[config.mk]
export PLATFORM = ihp-sg13g2
export DESIGN_NAME = signed_calc_core
export DESIGN_NICKNAME = d
export VERILOG_FILES = /design/src/rtl/signed_calc_core.sv
export SDC_FILE = /design/constraint.sdc
export NUM_CORES = 1
export LEC_CHECK = 0
export BUFFER_PORTS_ARGS = -buffer_cell sg13g2_buf_2
export CORE_ASPECT_RATIO = 0.7
export CORE_MARGIN = 18
export CORE_UTILIZATION = 60
export CTS_BUF_LIST = sg13g2_buf_2 sg13g2_buf_4 sg13g2_buf_8
export DETAILED_ROUTE_END_ITERATION = 12
export GPL_TIMING_DRIVEN = 1
export HOLD_SLACK_MARGIN = 0.06
export PLACE_DENSITY_LB_ADDON = 0.1
export SKIP_CTS_REPAIR_TIMING = 1
export SYNTH_ARGS = -nofsm -noshare
export SYNTH_HDL_FRONTEND = slang
export SYNTH_SLANG_ARGS = --single-unit
[constraint.sdc]
create_clock -name clk -period 5.7 [get_ports clk]
set_clock_uncertainty 0.15 [all_clocks]
set_input_delay 1.14 -clock clk [delete_from_list [all_inputs] [get_ports clk]]
set_output_delay 1.14 -clock clk [all_outputs]
set_load 0.02 [all_outputs]
[src/rtl/signed_calc_core.sv]
// signed_calc_core
//   Signed add/subtract calculator driving a multiplexed decimal 7-segment
//   display. Operands are loaded from the switches by button events; the
//   selected value is converted to BCD with a sequential double-dabble and
//   shown with leading-zero blanking and a minus sign in the top digit.
//
// Ports
//   clk   in   system clock, rising edge
//   rst   in   asynchronous reset, active low
//   btn   in   debounced buttons: [0] load A, [1] load B, [2] A+B, [3] A-B
//   sw    in   operand value, two's complement, W bits
//   sel   out  digit enables, active-low one-hot, bit 0 = rightmost digit
//   seg   out  segments, active low, seg[6]=a ... seg[0]=g
//   sign  out  displayed value is negative
//   busy  out  decimal conversion in progress
module signed_calc_core #(
   parameter int W        = 8,
   parameter int DIGITS   = 4,
   parameter int SCAN_DIV = 50000
) (
   input  logic              clk,
   input  logic              rst,
   input  logic [3:0]        btn,
   input  logic [W-1:0]      sw,
   output logic [DIGITS-1:0] sel,
   output logic [6:0]        seg,
   output logic              sign,
   output logic              busy
);

   localparam int BCDW = 4 * (DIGITS - 1);
   localparam int CW   = (SCAN_DIV > 1) ? $clog2(SCAN_DIV) : 1;
   localparam int IW   = (DIGITS > 1) ? $clog2(DIGITS) : 1;
   localparam int NW   = $clog2(W + 2);

   localparam logic [NW-1:0]     SHIFT_LAST = NW'(W + 1);
   localparam logic [CW-1:0]     SCAN_LAST  = CW'(SCAN_DIV - 1);
   localparam logic [IW-1:0]     IDX_LAST   = IW'(DIGITS - 1);
   localparam logic [DIGITS-1:0] SEL_RST    = ~(DIGITS'(1));
   localparam logic [6:0]        SEG_BLANK  = 7'b1111111;
   localparam logic [6:0]        SEG_MINUS  = 7'b1111110;

   // Add 3 to every BCD nibble that is 5 or more (double-dabble correction).
   function automatic logic [BCDW-1:0] dd_adjust(input logic [BCDW-1:0] b);
      logic [BCDW-1:0] r;
      r = b;
      for (int k = 0; k < DIGITS - 1; k++) begin
         if (r[4*k +: 4] >= 4'd5) begin
            r[4*k +: 4] = r[4*k +: 4] + 4'd3;
         end
      end
      return r;
   endfunction

   // BCD digit to active-low segment pattern.
   function automatic logic [6:0] seg7(input logic [3:0] d);
      logic [6:0] s;
      case (d)
         4'd0:    s = 7'b0000001;
         4'd1:    s = 7'b1001111;
         4'd2:    s = 7'b0010010;
         4'd3:    s = 7'b0000110;
         4'd4:    s = 7'b1001100;
         4'd5:    s = 7'b0100100;
         4'd6:    s = 7'b0100000;
         4'd7:    s = 7'b0001111;
         4'd8:    s = 7'b0000000;
         4'd9:    s = 7'b0000100;
         default: s = SEG_BLANK;
      endcase
      return s;
   endfunction

   // Pattern for one digit position. A digit is a leading zero (blanked)
   // when it and every more significant BCD nibble are zero; digit 0 always
   // shows. The top position carries only the sign.
   function automatic logic [6:0] render(input logic [IW-1:0]   idx,
                                         input logic [BCDW-1:0] bcd,
                                         input logic            neg);
      logic [BCDW-1:0] upper;
      logic [6:0]      s;
      upper = bcd >> {idx, 2'b00};
      if (idx == IDX_LAST) begin
         s = neg ? SEG_MINUS : SEG_BLANK;
      end else if ((idx != IW'(0)) && (upper == '0)) begin
         s = SEG_BLANK;
      end else begin
         s = seg7(upper[3:0]);
      end
      return s;
   endfunction

   logic [3:0]        r_btn;
   logic [W-1:0]      r_a;
   logic [W-1:0]      r_b;
   logic              r_busy;
   logic [NW-1:0]     r_cnt;
   logic [W:0]        r_bin;
   logic [BCDW-1:0]   r_bcd;
   logic              r_psign;
   logic [BCDW-1:0]   r_disp_bcd;
   logic              r_disp_sign;
   logic [CW-1:0]     r_scan_cnt;
   logic [IW-1:0]     r_idx;
   logic [DIGITS-1:0] r_sel;
   logic [6:0]        r_seg;

   logic [3:0]        w_evt;
   logic              w_fire;
   logic              w_load_a;
   logic              w_load_b;
   logic [W:0]        w_v;
   logic [W:0]        w_mag;
   logic [W:0]        w_sa;
   logic [W:0]        w_sb;
   logic [W:0]        w_ssw;
   logic              w_done;
   logic [BCDW+W:0]   w_shift;
   logic [BCDW-1:0]   w_disp_bcd_nxt;
   logic              w_disp_sign_nxt;
   logic              w_scan_wrap;
   logic [IW-1:0]     w_idx_nxt;

   assign w_evt  = btn & ~r_btn;
   assign w_sa   = {r_a[W-1], r_a};
   assign w_sb   = {r_b[W-1], r_b};
   assign w_ssw  = {sw[W-1], sw};
   // |V| fits W+1 bits unsigned, including |-2^W| = 2^W.
   assign w_mag  = w_v[W] ? (~w_v + {{W{1'b0}}, 1'b1}) : w_v;
   assign w_done = r_busy && (r_cnt == SHIFT_LAST);
   assign w_shift = {dd_adjust(r_bcd), r_bin} << 1;

   // Event arbitration: highest-priority new press wins, nothing while busy.
   always_comb begin
      w_fire   = 1'b0;
      w_load_a = 1'b0;
      w_load_b = 1'b0;
      w_v      = '0;
      if (r_busy) begin
         w_fire = 1'b0;
      end else if (w_evt[0]) begin
         w_fire   = 1'b1;
         w_load_a = 1'b1;
         w_v      = w_ssw;
      end else if (w_evt[1]) begin
         w_fire   = 1'b1;
         w_load_b = 1'b1;
         w_v      = w_ssw;
      end else if (w_evt[2]) begin
         w_fire = 1'b1;
         w_v    = w_sa + w_sb;
      end else if (w_evt[3]) begin
         w_fire = 1'b1;
         w_v    = w_sa - w_sb;
      end else begin
         w_fire = 1'b0;
      end
   end

   // Display contents switch to the converted value only on completion.
   always_comb begin
      w_disp_bcd_nxt  = r_disp_bcd;
      w_disp_sign_nxt = r_disp_sign;
      if (w_done) begin
         w_disp_bcd_nxt  = r_bcd;
         w_disp_sign_nxt = r_psign;
      end else begin
         w_disp_bcd_nxt  = r_disp_bcd;
         w_disp_sign_nxt = r_disp_sign;
      end
   end

   // Scan position for the next cycle.
   always_comb begin
      w_scan_wrap = (r_scan_cnt == SCAN_LAST);
      w_idx_nxt   = r_idx;
      if (w_scan_wrap) begin
         w_idx_nxt = (r_idx == IDX_LAST) ? IW'(0) : (r_idx + IW'(1));
      end else begin
         w_idx_nxt = r_idx;
      end
   end

   // Button edge register and operand registers.
   always_ff @(posedge clk or negedge rst) begin
      if (!rst) begin
         r_btn <= 4'b0000;
         r_a   <= '0;
         r_b   <= '0;
      end else begin
         r_btn <= btn;
         if (w_load_a) begin
            r_a <= sw;
         end
         if (w_load_b) begin
            r_b <= sw;
         end
      end
   end

   // Double-dabble converter: load, W+1 shifts, then one completion cycle.
   always_ff @(posedge clk or negedge rst) begin
      if (!rst) begin
         r_busy  <= 1'b0;
         r_cnt   <= '0;
         r_bin   <= '0;
         r_bcd   <= '0;
         r_psign <= 1'b0;
      end else if (w_fire) begin
         r_busy  <= 1'b1;
         r_cnt   <= '0;
         r_bin   <= w_mag;
         r_bcd   <= '0;
         r_psign <= w_v[W];
      end else if (r_busy) begin
         if (r_cnt != SHIFT_LAST) begin
            r_bcd <= w_shift[BCDW+W:W+1];
            r_bin <= w_shift[W:0];
            r_cnt <= r_cnt + NW'(1);
         end else begin
            r_busy <= 1'b0;
         end
      end
   end

   // Display registers.
   always_ff @(posedge clk or negedge rst) begin
      if (!rst) begin
         r_disp_bcd  <= '0;
         r_disp_sign <= 1'b0;
      end else begin
         r_disp_bcd  <= w_disp_bcd_nxt;
         r_disp_sign <= w_disp_sign_nxt;
      end
   end

   // Digit scan; sel and seg are both registered from the next index so
   // they change on the same edge.
   always_ff @(posedge clk or negedge rst) begin
      if (!rst) begin
         r_scan_cnt <= '0;
         r_idx      <= '0;
         r_sel      <= SEL_RST;
         r_seg      <= 7'b0000001;
      end else begin
         r_scan_cnt <= w_scan_wrap ? CW'(0) : (r_scan_cnt + CW'(1));
         r_idx      <= w_idx_nxt;
         r_sel      <= ~(DIGITS'(1) << w_idx_nxt);
         r_seg      <= render(w_idx_nxt, w_disp_bcd_nxt, w_disp_sign_nxt);
      end
   end

   assign sel  = r_sel;
   assign seg  = r_seg;
   assign sign = r_disp_sign;
   assign busy = r_busy;

endmodule

==> reports/results.tsv, run 1 <==
metric	value	unit
netSwitchingPower	0.000736	W
timing.fmax	0.343	GHz
post_synth.cell_area_avg	16.2	sq um
timing.critical_path.from_type	input pin	
drt_drc_violations_left	0	
swShare	30.3	%
floorplan.core_area	0.0153	sq mm
detailed_place_hpwl	12600	microns
grt-busiest-layer	Metal2	
i_o_pin_total	27	
syn-instance-count	588	
clk_path_buf_depth	2	
synth.ff_latch_count	89	
initial_core_util	62.3	%
skew_pair_late_insertion_delay	230	ps
pwr-share-comb	34.0	%
cts_root_buf	sg13g2_buf_8	
grt_first_pass_wirelength	26800	microns
fraction_of_the_mapped_netlist_area_in_compound_gates	13.0	%
result_of_the_run	finished with violations	
synth_seq_area_share	45.7	%
groute.layer.metal4.usage	0	%
synth_to_layout_area_growth	5.76	%
hold_class	reg -> reg	
cp_max_fo	8	
max_fanout_violation_count	1	
antenna_found_initial	0	
period_needed	2920	ps
finalHoldViolCount	0	
violations	fanout limit	
num_vias	4186	
cp-startpoint	btn[2]	
fp-row-count	27	
netlist.area_leader.share	45.7	%
synth_xor_area_share	5.17	%
num_tap_cells	0	
netlist_top_cells_count	sg13g2_dfrbpq_1, sg13g2_o21ai_1, sg13g2_nand2_1, sg13g2_nor2_1	
clk_pin_slew_worst_paths	30	ps
synth.net_count	602	
post-synth-top-area-cell	sg13g2_dfrbpq_1	
timing.hold.worst.start	r_scan_cnt[3]	
global_routing_usage_on_metal3	15.8	%
yosysMostFrequentCell	sg13g2_dfrbpq_1	
grt_pass1_vias	4357	
synth_comb_area_leader	simple AND/OR/NAND/NOR gates	
cp_data_arrival_time	2880	ps
worst_pin_slew	584	ps
cap_violations	0	
slew_headroom	76.7	%
power.share.sequential	50.4	%
power_leakage	380	nW
synth.distinct_cells	37	
tritoncts_clock_tree	built	
grtUsagemetal2	19.3	%
r2r_setup_slack	3240	ps
synth_warnings	1	
detail_route.iter0.violations	259	
cp-endpoint	r_bin[7]	
cell_internal_pwr	0.00169	W
r2r-end	seg[5]	
final_layout_size_suffix_gt1_share	8.82	%
timing_worst_setup_path_type	in -> reg	
wl_per_cell	25.2	microns
rr_worst_depth	10	
holdWs	129	ps
die_area	0.0264	sq mm
timing.rr.start	r_cnt[0]	
cts_sinks	89	
netlist_area	0.00955	sq mm
nets	644	
clockPowerShare	15.7	%
synth.area.mux_share	8.06	%
crit_path_end_kind	flop	
yosys.area_share.simple	21.9	%
final-max-slew-violation-count	0	
totalWireLength	16000	microns
gr-usage-all-layers	8.71	%
fillCellCount	765	
final.period_utilization	51.2	%
setup_repair_after_global_routing_missed_its_margin	false	
setup_viol	0	
vdd.ir_drop.worst	0.00548	V
synth.top_cells.by_area	sg13g2_dfrbpq_1, sg13g2_mux2_1, sg13g2_o21ai_1, sg13g2_nand2_1, sg13g2_nor2_1	
cp.required	5670	ps
ys.flop_type	sg13g2_dfrbpq_1	
firstDrtPassIters	4	
cts_buffer_count	17	
numPortBuffers	26	
grt.overflow.total	0	
cts_max_level	4	
overall_die_height	142	microns
drtAntennaViolNets	0	
antenna-diode-count	0	
powerDensity	240	mW/mm^2
drt-vias-per-instance	6.59	
gp_congestion	0.493	
chipWidth	187	microns
setup_tns	0	ps
grt_start_max_net_pins	17	
==> placed cells by master (no fill, tap or decap), drive strengths merged <==
master / instances
and3: 8
o21ai: 49
nand2: 51
nor2: 46
a22oi: 15
buf: 81
or3: 1
nand4: 12
dfrbpq: 89
nand3b: 4
xnor2: 17
nor2b: 16
and2: 8
nand3: 17
mux4: 4
or4: 4
nor4: 8
or2: 12
a21o: 15
inv: 42
a221oi: 10
a21oi: 31
nor3: 16
xor2: 17
mux2: 34
nand2b: 24
and4: 4
==> through the flow <==
step	std cells	total power (W)	utilization [%]	area, sq um	setup slack, ps
2_1_floorplan	588	0.00186	-	9550	3010
3_3_place_gp	611	0.00201	63.0	9660	2690
3_5_place_dp	611	0.00204	63.0	9660	2560
4_1_cts	635	0.00242	65.9	10100	2820
5_1_grt	635	0.00257	65.9	10100	2540
6_report	635	0.00242	65.9	10100	2780
==> area by class of cell <==
cell class | count | area (sq um) | share of cell area [%]
clock buffer | 17 | 401 | 3.97
clock inverter | 7 | 38.1 | 0.377
inverter | 35 | 192 | 1.90
multi-input combinational | 423 | 4590 | 45.5
sequential | 89 | 4360 | 43.2
timing repair buffer | 64 | 512 | 5.07
==> sequential cells by signal (all words and copies together), names as in the netlist <==
| name | count |
|---|---|
| seg | 7 |
| r_cnt | 4 |
| r_scan_cnt | 16 |
| r_b | 8 |
| r_psign | 1 |
| busy | 1 |
| r_disp_bcd | 12 |
| sign | 1 |
| sel | 4 |
| r_a | 8 |
| r_bin | 9 |
| r_btn | 4 |
| r_bcd | 12 |
| r_idx | 2 |
==> power by group through the flow <==
stage                     Combinational (W)  Sequential [W]  Clock [W]
after global routing               0.000915         0.00124   0.000411
after detailed placement           0.000809         0.00123          0
after CTS                          0.000816         0.00122   0.000387
final                              0.000823         0.00122   0.000380
after floorplan                    0.000677         0.00119          0
after global placement             0.000787         0.00122          0
==> cell families (layout without fill, tap and decap cells) <==
family	after synthesis	in the layout
AND/OR/NAND/NOR	231	231
flip-flops	89	89
XOR/XNOR	34	34
multiplexers	38	38
buffers and inverters	76	123
AO/OA/AOI/OAI	120	120
==> metal layers <==
layer,vias up,wire length [microns]
Metal2,1900,7500
Metal4,7,322
Metal1,2197,-
Metal3,82,8090
Metal5,-,93
==> critical path, cell delays in order <==
cell and delay [ps]:
sg13g2_buf_2 70, sg13g2_nand2b_1 210, sg13g2_nand2_2 170, sg13g2_a21oi_2 50, sg13g2_a21o_1 110, sg13g2_a221oi_1 280, sg13g2_nand4_1 210, sg13g2_a221oi_1 280
sg13g2_a221oi_1 150, sg13g2_or4_1 220
==> how the worst min path moves through the flow <==
stage / cells past startpoint / slack (ps) / endpoint
global route: 1 / 160 / r_scan_cnt[2]
detailed placement: 1 / 120 / r_scan_cnt[3]
CTS: 1 / 140 / r_scan_cnt[3]
floorplan: 1 / 110 / r_scan_cnt[3]
global placement: 1 / 120 / r_scan_cnt[3]
finish: 1 / 130 / r_scan_cnt[3]
Note: power is estimated with default switching activity, not from simulation.
==> inputs of run 2 (changes only) <==
==> constraint.sdc (replaced) <==
create_clock -name clk -period 2.87 [get_ports clk]
set_clock_uncertainty 0.15 [all_clocks]
set_input_delay 0.574 -clock clk [delete_from_list [all_inputs] [get_ports clk]]
set_output_delay 0.574 -clock clk [all_outputs]
set_load 0.02 [all_outputs]
==> reports/results.tsv, run 2 (synthesis gave the netlist of run 1 again) <==
metric	value	unit
result_of_the_run	finished with violations	
violations	fanout limit	
grt_start_max_net_pins	17	
grt.overflow.total	0	
gp_congestion	0.486	
clk_path_buf_depth	2	
final-max-slew-violation-count	0	
hold_class	reg -> reg	
mostFrequentLayoutCell	sg13g2_dfrbpq_1	
period_needed	2370	ps
slew_headroom	72.0	%
i_o_pin_total	27	
chipWidth	187	microns
max_reg_flops	16	
tritoncts_clock_tree	built	
skew_pair_late_insertion_delay	230	ps
powerDensity	476	mW/mm^2
vdd.ir_drop.worst	0.0115	V
synth_to_layout_area_growth	6.01	%
setup_repair_after_global_routing_missed_its_margin	false	
fillCellCount	757	
clockPowerShare	15.7	%
netSwitchingPower	0.00146	W
crit_path_end_kind	flop	
drt_drc_violations_left	0	
cell_internal_pwr	0.00336	W
final.period_utilization	82.7	%
global_routing_usage_on_metal3	16.5	%
firstDrtPassIters	4	
antenna_found_initial	0	
groute.layer.metal4.usage	0	%
num_tap_cells	0	
wl_per_cell	25.3	microns
most-common-layout-cells	sg13g2_dfrbpq_1, sg13g2_o21ai_1, sg13g2_nand2_1	
nets	647	
setup_tns	0	ps
largestRegisters	r_scan_cnt (16), r_bcd (12), r_disp_bcd (12)	
cts_root_buf	sg13g2_buf_8	
cp_max_fo	8	
cts_sinks	89	
seqCellArea	0.00436	sq mm
overall_die_height	142	microns
worst_pin_slew	703	ps
final_layout_size_suffix_gt1_share	8.93	%
drt-vias-per-instance	6.51	
numPortBuffers	26	
holdWs	137	ps
clk_pin_slew_worst_paths	30	ps
fp-row-count	27	
die_area	0.0264	sq mm
floorplan.core_area	0.0153	sq mm
setup_viol	0	
detailed_place_hpwl	12500	microns
swShare	30.3	%
multi_input_comb_area	0.00459	sq mm
drtAntennaViolNets	0	
cp.required	2830	ps
power_leakage	381	nW
pwr-share-comb	33.6	%
max_fanout_violation_count	1	
timing.critical_path.from_type	flop	
cap_violations	0	
gr-usage-all-layers	8.59	%
initial_core_util	62.3	%
finalHoldViolCount	0	
grt-busiest-layer	Metal2	
cts_max_level	4	
grt_pass1_vias	4314	
detail_route.iter0.violations	240	
antenna-diode-count	0	
grtUsagemetal2	18.0	%
cts_buffer_count	17	
totalWireLength	16100	microns
timing.fmax	0.421	GHz
registers.top_by_ff_count	r_scan_cnt	
cp_data_arrival_time	2340	ps
power.share.sequential	50.7	%
num_vias	4151	
grt_first_pass_wirelength	26600	microns
timing_worst_setup_path_type	reg -> reg	
run 2: changes by cell type in the layout (fill, tap and decap cells not counted):
cell          change
sg13g2_buf_1      +2
sg13g2_buf_2      +1
run 2: routing by layer:
| metal | part of all wire [%] | wire length, microns |
|---|---|---|
| Metal3 | 53 | 8480 |
| Metal4 | 2.1 | 344 |
| Metal2 | 45 | 7270 |
| Metal5 | 0.074 | 12 |
run 2: final timing paths:
kind / cells after the start / end / startpoint / slack [ps]
min in group asynchronous: 1 / r_disp_bcd[3] / rst / 450
min reg2reg: 1 / r_scan_cnt[3] / r_scan_cnt[3] / 140
max: 11 / seg[5] / busy / 500
max reg2reg: 11 / seg[5] / busy / 500
max in group asynchronous: 4 / r_b[5] / rst / 1390
min: 1 / r_scan_cnt[3] / r_scan_cnt[3] / 140
run 2: cell type report:
| cell class | instances | share of cell area [%] |
|---|---|---|
| clock buffers | 17 | 3.96 |
| clock inverters | 7 | 0.376 |
| inverters | 35 | 1.90 |
| multi-input cells | 423 | 45.4 |
| flip-flops and latches | 89 | 43.1 |
| repair buffers | 67 | 5.29 |
run 2: stage by stage:
| stage | utilization (%) | area, sq um | cells | worst slack (ps) | total power [W] |
|---|---|---|---|---|---|
| 2_1_floorplan | - | 9550 | 588 | 748 | 0.00370 |
| 3_3_place_gp | 63.1 | 9680 | 614 | 439 | 0.00400 |
| 3_5_place_dp | 63.1 | 9680 | 614 | 330 | 0.00404 |
| 4_1_cts | 66.0 | 10100 | 638 | 477 | 0.00481 |
| 5_1_grt | 66.0 | 10100 | 638 | 301 | 0.00509 |
| 6_report | 66.0 | 10100 | 638 | 496 | 0.00482 |
run 2: critical path, stage by stage, from the launching register on:
cell and delay (ps):
sg13g2_dfrbpq_1 270, sg13g2_inv_2 140, sg13g2_nor4_1 170, sg13g2_buf_1 210, sg13g2_buf_1 220, sg13g2_mux2_1 220, sg13g2_mux2_1 130, sg13g2_mux4_1 260
sg13g2_or2_1 180, sg13g2_nand2b_1 110, sg13g2_o21ai_1 100, sg13g2_a21o_1 90
run 2: power by group through the flow:
stage	sequential (W)	combinational [W]	clock (W)
CTS	0.00244	0.00160	0.000770
floorplan	0.00236	0.00134	0
global route	0.00248	0.00180	0.000821
finish	0.00244	0.00162	0.000757
global placement	0.00244	0.00156	0
detailed placement	0.00245	0.00159	0
==> inputs of run 3 (changes only) <==
--- a/config.mk
+++ b/config.mk
@@ -5,10 +5,11 @@
 export SDC_FILE = /design/constraint.sdc
 export NUM_CORES = 1
 export LEC_CHECK = 0
+export ABC_AREA = 1
 export BUFFER_PORTS_ARGS = -buffer_cell sg13g2_buf_2
 export CORE_ASPECT_RATIO = 0.7
 export CORE_MARGIN = 18
-export CORE_UTILIZATION = 60
+export CORE_UTILIZATION = 56
 export CTS_BUF_LIST = sg13g2_buf_2 sg13g2_buf_4 sg13g2_buf_8
 export DETAILED_ROUTE_END_ITERATION = 12
 export GPL_TIMING_DRIVEN = 1
==> constraint.sdc (replaced) <==
create_clock -name clk -period 2.12 [get_ports clk]
set_clock_uncertainty 0.15 [all_clocks]
set_input_delay 0.424 -clock clk [delete_from_list [all_inputs] [get_ports clk]]
set_output_delay 0.424 -clock clk [all_outputs]
set_load 0.02 [all_outputs]
==> reports/results.tsv, run 3 <==
metric	value	unit
result_of_the_run	finished with violations	
violations	fanout limit	
cp.required	2070	ps
synth_warnings	1	
num_tap_cells	0	
grt.overflow.total	0	
synth.ff_latch_count	89	
synth.distinct_cells	28	
fp-row-count	26	
cts_root_buf	sg13g2_buf_8	
grt_first_pass_wirelength	23300	microns
final-max-slew-violation-count	0	
synth_to_layout_area_growth	15.3	%
drtAntennaViolNets	0	
chipWidth	182	microns
registers.top_by_ff_count	r_scan_cnt	
hold_class	reg -> reg	
antenna-diode-count	0	
mostFrequentLayoutCell	sg13g2_nand2_1	
gp_congestion	0.472	
totalWireLength	14200	microns
netlist.area_leader.share	52.1	%
swShare	28.5	%
initial_core_util	58.5	%
setup_viol	0	
final_design_area_no_fill	0.00965	sq mm
crit_path_end_kind	flop	
i_o_pin_total	27	
cap_violations	0	
vdd.ir_drop.worst	0.00792	V
worst_slack	135	ps
setup_tns	0	ps
cell_internal_pwr	0.00434	W
drt_drc_violations_left	0	
tritoncts_clock_tree	built	
powerDensity	630	mW/mm^2
final_util	67.5	%
grt_pass1_vias	3996	
timing.critical_path.from_type	flop	
final_layout_size_suffix_gt1_share	15.8	%
timing_worst_setup_path_type	reg -> reg	
place.detailed.instances	626	
power_leakage	343	nW
cp_data_arrival_time	1930	ps
final.period_utilization	93.6	%
floorplan.core_area	0.0143	sq mm
power.share.sequential	52.7	%
netlist_area	0.00837	sq mm
timing.fmax	0.504	GHz
antenna_found_initial	0	
die_area	0.0252	sq mm
netSwitchingPower	0.00173	W
gr-usage-all-layers	7.82	%
overall_die_height	138	microns
grt_start_max_net_pins	17	
synth_seq_area_share	52.1	%
placement_stage_cell_area	0.00893	sq mm
drt-vias-per-instance	5.90	
detailed_place_hpwl	10700	microns
post_synth.cell_area_avg	15.1	sq um
wl_per_cell	21.0	microns
num_vias	4007	
most-common-layout-cells	sg13g2_nand2_1, sg13g2_dfrbpq_1, sg13g2_buf_1	
yosysMostFrequentCell	sg13g2_nand2_1	
nets	688	
clk_pin_slew_worst_paths	30	ps
cts_sinks	89	
finalHoldViolCount	0	
netlist_top_cells_count	sg13g2_nand2_1, sg13g2_dfrbpq_1, sg13g2_inv_1, sg13g2_o21ai_1, sg13g2_nand3_1	
pwr-share-comb	30.5	%
numPortBuffers	26	
skew_pair_late_insertion_delay	230	ps
slew_headroom	89.6	%
firstDrtPassIters	4	
post-synth-top-area-cell	sg13g2_dfrbpq_1	
synth.net_count	569	
cp_max_fo	5	
clk_path_buf_depth	2	
ys.flop_type	sg13g2_dfrbpq_1	
synth.top_cells.by_area	sg13g2_dfrbpq_1, sg13g2_nand2_1, sg13g2_o21ai_1, sg13g2_nand3_1, sg13g2_inv_1	
max_reg_flops	16	
cts_max_level	4	
syn-instance-count	555	
cts_buffer_count	17	
detailedPlace.worstSlack	-37.8	ps
worst_pin_slew	261	ps
max_fanout_violation_count	1	
clockPowerShare	16.7	%
detail_route.iter0.violations	194	
period_needed	1990	ps
largestRegisters	r_scan_cnt (16), r_bcd (12), r_disp_bcd (12)	
final_cell_count_no_fill	679	
run 3: changes by cell type in the layout (fill, tap and decap cells not counted), moves of 13 or more:
cell,delta
sg13g2_mux2_1,-34
sg13g2_buf_1,+39
sg13g2_nand2_2,+20
sg13g2_nand2_1,+53
sg13g2_nand3_1,+26
sg13g2_o21ai_1,+13
sg13g2_inv_1,+33
run 3: worst max-delay path, stage by stage (launching register included):
cell and delay (ps):
sg13g2_dfrbpq_2 200, sg13g2_nor2_1 90, sg13g2_nand3_1 120, sg13g2_nor3_2 90, sg13g2_nand4_1 190, sg13g2_xnor2_1 170, sg13g2_inv_1 70, sg13g2_nor2_2 60
sg13g2_nand2_1 50, sg13g2_nand3_1 140, sg13g2_nor2_2 110, sg13g2_nand2_2 70, sg13g2_nor4_2 180, sg13g2_nor2_2 110, sg13g2_o21ai_1 50
run 3: routing by layer:
layer | wire length (microns) | track usage [%]
Metal2 | 6900 | 17.6
Metal3 | 7000 | 14.0
Metal4 | 329 | 0.0358
Metal5 | 0 | 0
run 3: final cells by class:
type                       count  area [sq um]
fill                         719          4650
timing repair buffer         113           931
sequential                    89          4370
clock inverter                 7          38.1
inverter                      74           419
clock buffer                  17           401
multi-input combinational    379          3480
run 3: metrics by stage:
step                hold WS, ps  total power (W)
floorplan                   108          0.00446
global placement            117          0.00483
detailed placement          124          0.00492
CTS                         126          0.00594
global route                114          0.00642
finish                      128          0.00607
run 3: final timing paths:
| path | cells after the start | from | endpoint | slack (ps) |
|---|---|---|---|---|
| max | 14 | r_scan_cnt[5] | seg[5] | 130 |
| min in group asynchronous | 1 | rst | r_bcd[4] | 280 |
| min reg2reg | 1 | r_scan_cnt[0] | r_scan_cnt[0] | 130 |
| max in group asynchronous | 3 | rst | seg[0] | 980 |
| min | 1 | r_scan_cnt[0] | r_scan_cnt[0] | 130 |
| max reg2reg | 14 | r_scan_cnt[5] | seg[5] | 130 |
run 3: power by group through the flow:
| stage | registers (W) | logic [W] | clock network [W] |
|---|---|---|---|
| final | 0.00320 | 0.00185 | 0.00102 |
| after floorplan | 0.00320 | 0.00126 | 0 |
| after global placement | 0.00320 | 0.00163 | 0 |
| after CTS | 0.00319 | 0.00171 | 0.00103 |
| after global routing | 0.00325 | 0.00207 | 0.00110 |
| after detailed placement | 0.00321 | 0.00170 | 0 |
run 3: kinds of logic after synthesis:
group	synth area share, %
AO/OA/AOI/OAI	11.0
XOR/XNOR	3.47
buffers and inverters	6.59
flip-flops	52.1
AND/OR/NAND/NOR	26.8
